--- src/rtl/mem_access_unit.sv ---
// mem_access_unit: executes LOAD/STORE/Load_Imm commands over a req/ack data-memory port
module mem_access_unit #(
  parameter int AW      = 16,
  parameter int DW      = 16,
  parameter int IW      = 8,
  parameter int TIMEOUT = 15
) (
  input  logic          clk,
  input  logic          rst_n,
  input  logic          cmd_valid,
  input  logic          LOAD,
  input  logic          STORE,
  input  logic          Load_Imm,
  input  logic [AW-1:0] addr,
  input  logic [DW-1:0] wdata,
  input  logic [IW-1:0] imm,
  output logic          busy,
  output logic          mem_req,
  output logic          mem_we,
  output logic [AW-1:0] mem_addr,
  output logic [DW-1:0] mem_wdata,
  input  logic [DW-1:0] mem_rdata,
  input  logic          mem_ack,
  output logic [DW-1:0] rd_data,
  output logic          rd_valid,
  output logic          done,
  output logic          err
);
  localparam int CW = $clog2(TIMEOUT + 1);
  typedef enum logic [1:0] {IDLE, REQ, RESP} state_t;
  state_t        state_q;
  logic [CW-1:0] cnt_q;
  always_ff @(posedge clk or negedge rst_n) begin
    if (!rst_n) begin
      state_q   <= IDLE;
      cnt_q     <= '0;
      busy      <= 1'b0;
      mem_req   <= 1'b0;
      mem_we    <= 1'b0;
      mem_addr  <= '0;
      mem_wdata <= '0;
      rd_data   <= '0;
      rd_valid  <= 1'b0;
      done      <= 1'b0;
      err       <= 1'b0;
    end else begin
      rd_valid <= 1'b0;
      done     <= 1'b0;
      err      <= 1'b0;
      case (state_q)
        IDLE: if (cmd_valid) begin
          if (STORE || LOAD) begin
            mem_req   <= 1'b1;
            busy      <= 1'b1;
            mem_we    <= STORE;
            mem_addr  <= addr;
            mem_wdata <= wdata;
            cnt_q     <= '0;
            state_q   <= REQ;
          end else if (Load_Imm) begin
            rd_data  <= {{(DW-IW){1'b0}}, imm};
            rd_valid <= 1'b1;
            done     <= 1'b1;
          end
        end
        // an ack arriving on the timeout edge still completes the access
        REQ: if (mem_ack) begin
          mem_req <= 1'b0;
          if (!mem_we) rd_data <= mem_rdata;
          state_q <= RESP;
        end else if (cnt_q == CW'(TIMEOUT - 1)) begin
          mem_req <= 1'b0;
          err     <= 1'b1;
          busy    <= 1'b0;
          state_q <= IDLE;
        end else begin
          cnt_q <= cnt_q + CW'(1);
        end
        RESP: begin
          done     <= 1'b1;
          rd_valid <= !mem_we;
          busy     <= 1'b0;
          state_q  <= IDLE;
        end
        default: state_q <= IDLE;
      endcase
    end
  end
endmodule

--- config.mk ---
export PLATFORM = ihp-sg13g2
export DESIGN_NAME = mem_access_unit
export DESIGN_NICKNAME = d
export VERILOG_FILES = /design/src/rtl/mem_access_unit.sv
export SDC_FILE = /design/constraint.sdc
export NUM_CORES = 1
export LEC_CHECK = 0
export ABC_AREA = 0
export CAP_MARGIN = 10
export CORE_MARGIN = 20
export CORE_UTILIZATION = 40
export DETAILED_ROUTE_END_ITERATION = 10
export DONT_BUFFER_PORTS = 1
export SETUP_SLACK_MARGIN = 0.1
export SYNTH_ARGS = -nofsm -noshare
export SYNTH_HDL_FRONTEND = slang
export SYNTH_SLANG_ARGS = --single-unit
--- constraint.sdc ---
create_clock -name clk -period 1.4 [get_ports clk]
set_input_delay 0.07 -clock clk [delete_from_list [all_inputs] [get_ports clk]]
set_output_delay 0.07 -clock clk [all_outputs]
set_load 0.03 [all_outputs]
==> summary.md, run 1 <==
## Run status
• status: complete, but fails checks
• violated checks: max-fanout violations

## CTS
• CTS buffer count: 17
• latest clock arrival within the worst-skew pair: 330 ps
• H-tree lvl count: 4
• number of clock sinks: 60
• TritonCTS clock tree: built
• clock tree root driver cell: buf_4
• clock-pin slew reported for the worst setup and hold paths after clock tree synthesis: 30 ps
• Longest Clk Path Bufs: 2

## Setup path
• ordered cell list for the critical path: nor2b_2 > mux2_1 > dlygate4sd3_1 > mux2_1
• Req. time, crit path: 1610 ps
• critical path launch point type: flip-flop
• Largest stage delay, worst path: 380 ps
• biggest fanout along the worst timing path: 5
• master of the slowest instance on the critical path: dlygate4sd3_1
• Crit path max-delay family: buffers and inverters
• critical path capture point type: flip-flop
• CP dominant cell by count: mux2_1
• worst setup path category: reg -> reg
• data arrival time of the critical path: 1410 ps
• combined buffer and inverter count along the critical path: 1

## Power and ir drop
• leakage power: 366.4 nW
• net switching power: 1.587 mW
• PwrDens: 1013 nW/um^2
• sw frac: 25.98%
• combinational cell fraction of total power: 12.9%
• peak ir drop on the vdd network: 0.009488 V
• clock share of power: 22.1%
• overall power consumption: 6.107 mW
• portion of total power attributed to sequential cells: 64.9%
• internal power component: 4.520 mW

## Drt
• routed wire length: 10280 um
• routed vias: 1726
• final antenna-violating net count: 0
• post-detailed-route wirelength per cell: 38.50 um
• number of design-rule violations left by the first detailed-router iteration: 109
• Avg Vias per Cell: 6.464
• DRC Markers: 0
• 1st-pass router iterations: 4

## STA
• post-route fraction of the period consumed by the critical path: 85.62%
• Pins Over Slew Limit: 0
• peak clock frequency supported by timing: 0.8343 GHz
• unrepaired setup endpoints after global routing: false
• actual transition at the worst max-transition pin: 244.8 ps
• number of max-fanout violations in the final report: 2
• setup_tns: 0 ps
• worst slew margin relative to its limit: 90.24%
• Final Hold Violating Endpoints: 0
• Period minus WS final: 1199 ps
• final worst clock skew: 8.271 ps
• # setup viols final: 0

## Floorplanning
• Std-Cell Rows: 27
• die span in y: 147.5 um
• CORE AREA: 10920 um^2
• I/O Pins: 117
• die boundary width: 147.5 um
• starting density of the core: 42.32%
• inserted tap cell count: 0
• DIE AREA: 21760 um^2

## Layout
• fraction of layout instances using a drive strength above 1: 8.989%
• final net count: 328
• total of fill cells in the finished design: 533
• sequential standard cell area: 2939 um^2
• count of non-filler cells in the finished layout: 267
• end-of-flow core utilization: 55.19%
• area of the multi-input gates: 1490 um^2
• area added between synthesis and finish: 30.42%
• n_diodes: 0

## Placed design
• total half-perimeter wirelength after legalization and detailed placement: 6775 um
• IO Port Bufs: 0
• number of placed cells counting well taps: 183
• weighted congestion at the end of routability-driven global placement: 0.5663

## Synthesis
• most area-consuming cells after synthesis: dfrbpq_1, mux2_1, and2_1
• Seq/Total Area, Yosys: 63.58%
• register bit count reported by yosys: 60
• cell area after synthesis: 4623 um^2
• share of the synthesized area in the top cell type: 63.58%
• cell type contributing the most total cell area after synthesis: dfrbpq_1
• Syn Nets: 244
• number of distinct standard cells referenced by the synthesized netlist: 22
• yosys warns: 1
• synthesized area per cell: 25.54 um^2
• post-synthesis instance total: 181
• dominant register cell in the synthesized netlist: dfrbpq_1

## Global route
• overall overflow remaining after global route: 0
• global router's overall resource usage: 6.509%
• vias in the first global route: 1822
• maximum number of pins on one net before global-route repair: 61
• number of antenna violations at the first check in global routing: 0
• global-route wire length before repair: 14820 um

## Run
• max-cap violation count: 0

## Min path
• class of the tightest hold or removal check: in -> reg

==> metrics by stage <==
step	instance area (um^2)	setup WS, ps	hold slack [ps]
after floorplan	4623	429.9	167.0
after global placement	4552	226.1	176.1
after detailed placement	4552	167.6	177.4
after CTS	5962	170.3	-143.9
after global routing	6029	119.6	29.94
final	6029	201.3	13.00
==> repair_timing <==
item	CTS	global route
hold buffers	61	2
gates resized for setup	0	1
endpoints found under the hold margin	116	60
setup buffers	0	0
setup endpoints to repair	0	1
==> registers in the layout (all words and copies together), names as in the netlist <==
| signal | count |
|---|---|
| mem_addr | 16 |
| mem_wdata | 16 |
| rd_data | 16 |
| cnt_q | 4 |
| state_q | 2 |
| busy | 1 |
| done | 1 |
| err | 1 |
| mem_req | 1 |
| mem_we | 1 |
| rd_valid | 1 |
==> cell usage in the layout, fill, tap and decap left out, types with 4 or more instances in the layout <==
cell type,instances
dlygate4sd3_1,62
dfrbpq_1,60
mux2_1,56
buf_8,16
and2_1,11
inv_1,10
o21ai_1,8
buf_1,8
nand2_1,5
a21oi_1,5
nand2b_1,4
==> kinds of logic (layout without fill, tap and decap cells) <==
| group | after synthesis | count (layout) | synth area share, % |
|---|---|---|---|
| buf+inv | 15 | 101 | 4.199 |
| mux | 56 | 56 | 21.98 |
| flops | 60 | 60 | 63.58 |
| compound gates | 17 | 17 | 3.610 |
| simple gates | 33 | 33 | 6.633 |
==> cell type report <==
cell class / instances / area share, %
timing repair buffer: 74 / 19.14
clock buffer: 17 / 6.500
clock inverter: 4 / 0.3611
multi-input combinational: 106 / 24.71
inverter: 6 / 0.5417
sequential: 60 / 48.75
==> final timing paths <==
kind / startpoint / to / depth (start not counted) / slack [ps]
setup reg to reg: state_q[0] / rd_data[7] / 4 / 200
setup / recovery: state_q[0] / rd_data[7] / 4 / 200
hold reg to reg: cnt_q[0] / cnt_q[0] / 1 / 320
hold / removal: cmd_valid / busy / 3 / 10
min in group asynchronous: rst_n / rd_data[12] / 2 / 430
max in group asynchronous: rst_n / rd_data[3] / 2 / 910
==> Yosys cell counts, types with 2 or more instances <==
library cell  count
inv_1             6
and2_1           11
dfrbpq_1         60
a21oi_1           5
nand4_1           2
nor2_2            2
o21ai_1           8
nor2b_1           2
buf_8             2
nand3_1           3
a21o_1            3
nand2b_1          4
nand2_1           5
mux2_1           56
nand3b_1          2
buf_4             3
buf_2             2
==> per-layer routing <==
layer,global-route usage (%),vias up,routed length [um]
Metal1,-,854,-
Metal2,17.88,830,5767
Metal3,8.983,42,4218
Metal4,0.3197,0,294
Metal5,0,-,0
==> tightest hold or removal path: stages <==
cell	delay, ps
o21ai_1	50
a21oi_1	100
o21ai_1	70
==> power by group through the flow <==
stage               Combinational, mW  Clock (mW)  Sequential (mW)
floorplan                       0.563           0             3.86
global placement                0.589           0             3.99
detailed placement              0.621           0             4.00
CTS                             0.745        1.37             3.98
global route                    0.855        1.44             4.04
finish                          0.790        1.35             3.96
Note: power is estimated with default switching activity, not from simulation.
==> inputs of run 2 (changes only) <==
Settings changed: CORE_MARGIN 20 to default.
==> summary.md, run 2 (synthesis gave the netlist of run 1 again) <==
## Layout
• most frequent cells in the layout: dlygate4sd3_1, dfrbpq_1, mux2_1, unchanged
• area added between synthesis and finish: 31.71%, was 30.42%
• final net count: 335, was 328
• most common cell after layout, fill and taps aside: dlygate4sd3_1, unchanged
• fraction of layout instances using a drive strength above 1: 9.124%, was 8.989%
• n_diodes: 0, unchanged
• end-of-flow core utilization: 53.75%, was 55.19%
• largest registers: mem_addr: 16 flops, mem_wdata: 16 flops, rd_data: 16 flops, unchanged
• Non-Filler Cell Area, Final: 6089 um^2, was 6029 um^2

## Floorplanning
• inserted tap cell count: 0, unchanged
• die span in y: 142.5 um, was 147.5 um
• CORE AREA: 11330 um^2, was 10920 um^2
• starting density of the core: 40.81%, was 42.32%
• Std-Cell Rows: 28, was 27
• DIE AREA: 20310 um^2, was 21760 um^2
• I/O Pins: 117, unchanged
• die boundary width: 142.5 um, was 147.5 um

## Min path
• HP Start: STORE, was cmd_valid
• WHS Endpoint: busy, unchanged
• hold path cells: 3, unchanged
• class of the tightest hold or removal check: in -> reg, unchanged

## CTS
• clock-pin slew reported for the worst setup and hold paths after clock tree synthesis: 30 ps, about the same
• number of clock sinks: 60, unchanged
• TritonCTS clock tree: built, unchanged
• CTS buffer count: 17, unchanged
• clock tree root driver cell: buf_4, unchanged
• H-tree lvl count: 4, unchanged
• Longest Clk Path Bufs: 2, unchanged
• latest clock arrival within the worst-skew pair: 330 ps, about the same

## Setup path
• worst setup path category: reg -> reg, unchanged
• number of cells on the worst reg-to-reg path: 4, unchanged
• Req. time, crit path: 1610 ps, about the same
• reg-to-reg critical path endpoint: rd_data[4], was rd_data[7]
• data arrival time of the critical path: 1430 ps, was 1410 ps
• Reg2Reg Launch Point: state_q[0], unchanged
• critical path capture point type: flip-flop, unchanged
• biggest fanout along the worst timing path: 7, was 5
• critical path launch point type: flip-flop, unchanged
• setup slack on the worst flop-to-flop path: 180 ps, was 200 ps

## Power and ir drop
• portion of total power attributed to sequential cells: 64.9%, about the same
• peak ir drop on the vdd network: 0.008149 V, was 0.009488 V
• combinational cell fraction of total power: 13.1%, was 12.9%
• clock share of power: 22.0%, was 22.1%
• net switching power: 1.558 mW, was 1.587 mW
• leakage power: 389.7 nW, was 366.4 nW
• PwrDens: 1001 nW/um^2, was 1013 nW/um^2
• sw frac: 25.56%, was 25.98%
• internal power component: 4.538 mW, was 4.520 mW

## Placed design
• post-detailed-placement cell area: 4569 um^2, was 4552 um^2
• worst slack at placement: 228.2 ps, was 167.6 ps
• total half-perimeter wirelength after legalization and detailed placement: 6225 um, was 6775 um
• weighted congestion at the end of routability-driven global placement: 0.5131, was 0.5663
• IO Port Bufs: 0, unchanged

## STA
• peak clock frequency supported by timing: 0.8186 GHz, was 0.8343 GHz
• Pins Over Slew Limit: 0, unchanged
• unrepaired setup endpoints after global routing: false, unchanged
• number of max-fanout violations in the final report: 2, unchanged
• Final WS setup: 178.4 ps, was 201.3 ps
• worst slew margin relative to its limit: 90.51%, was 90.24%
• # setup viols final: 0, unchanged
• setup_tns: 0 ps, unchanged
• post-route fraction of the period consumed by the critical path: 87.26%, was 85.62%
• Period minus WS final: 1222 ps, was 1199 ps
• final worst clock skew: 5.580 ps, was 8.271 ps
• Final Hold Violating Endpoints: 0, unchanged
• worst hold margin: 18.54 ps, was 13.00 ps
• actual transition at the worst max-transition pin: 238.0 ps, was 244.8 ps

## Global route
• vias in the first global route: 1752, was 1822
• maximum number of pins on one net before global-route repair: 61, unchanged
• global router's overall resource usage: 6.616%, was 6.509%
• global-route wire length before repair: 14000 um, was 14820 um
• overall overflow remaining after global route: 0, unchanged
• number of antenna violations at the first check in global routing: 0, unchanged

## Drt
• 1st-pass router iterations: 4, unchanged
• Metal4 wirelength from detailed routing: 52 um, was 294 um
• DRC Markers: 0, unchanged
• number of design-rule violations left by the first detailed-router iteration: 107, was 109
• routed vias: 1602, was 1726
• total Metal3 wirelength after detailed routing: 4145 um, was 4218 um
• final antenna-violating net count: 0, unchanged
• routed wire length: 9614 um, was 10280 um
• uppermost metal layer occupied by signal nets: Metal4, unchanged
• Avg Vias per Cell: 5.847, was 6.464
• post-detailed-route wirelength per cell: 35.09 um, was 38.50 um
• sum of routed wire segments on Metal2: 5416 um, was 5767 um

## Run
• max-cap violation count: 0, unchanged

## Run status
• status: complete, but fails checks, unchanged
• violated checks: max-fanout violations, unchanged

[run 2: power by group through the flow]
| stage | Clock, mW | Sequential, mW | Combinational [mW] |
|---|---|---|---|
| after floorplan | 0 | 3.86 | 0.563 |
| after global placement | 0 | 3.99 | 0.608 |
| after detailed placement | 0 | 3.99 | 0.624 |
| after CTS | 1.38 | 3.98 | 0.761 |
| after global routing | 1.45 | 4.03 | 0.872 |
| final | 1.34 | 3.96 | 0.798 |
[run 2: area by class of cell]
class | count | area [um^2]
Clock inverter | 4 | 21.77
Fill cell | 554 | 5240
Clock buffer | 17 | 391.9
Multi-Input combinational cell | 106 | 1490
Inverter | 6 | 32.66
Timing Repair Buffer | 81 | 1212
Sequential cell | 60 | 2941
[run 2: timing repair]
| action | CTS | global route |
|---|---|---|
| hold buffers | 63 | 2 |
| endpoints found under the hold margin | 116 | 60 |
| resized for setup | 0 | 1 |
| setup buffers | 0 | 2 |
| setup endpoints to repair | 0 | 2 |
[run 2: worst max path at each step]
stage | slack, ps | cells past startpoint | endpoint | from
detailed placement | 230 | 5 | rd_data[7] | state_q[0]
global placement | 280 | 5 | mem_wdata[1] | state_q[1]
global route | 120 | 4 | rd_data[4] | state_q[0]
floorplan | 430 | 7 | rd_data[10] | state_q[0]
finish | 180 | 4 | rd_data[4] | state_q[0]
CTS | 160 | 4 | rd_data[0] | state_q[0]
[run 2: critical path, stage by stage, from the launching register on]
cell           delay [ps]
dfrbpq_2              200
nor2b_2               200
mux2_1                190
dlygate4sd3_1         390
mux2_1                120
[run 2: routing by layer]
layer / up-vias / global-route usage (%)
Metal5: - / 0
Metal4: 0 / 0
Metal3: 10 / 9.763
Metal1: 865 / -
Metal2: 727 / 17.61
[run 2: stage by stage]
| stage | cells | total power, mW |
|---|---|---|
| final | 274 | 6.097 |
| after global routing | 274 | 6.353 |
| after CTS | 270 | 6.113 |
| after detailed placement | 186 | 4.611 |
| after global placement | 186 | 4.600 |
| after floorplan | 181 | 4.420 |
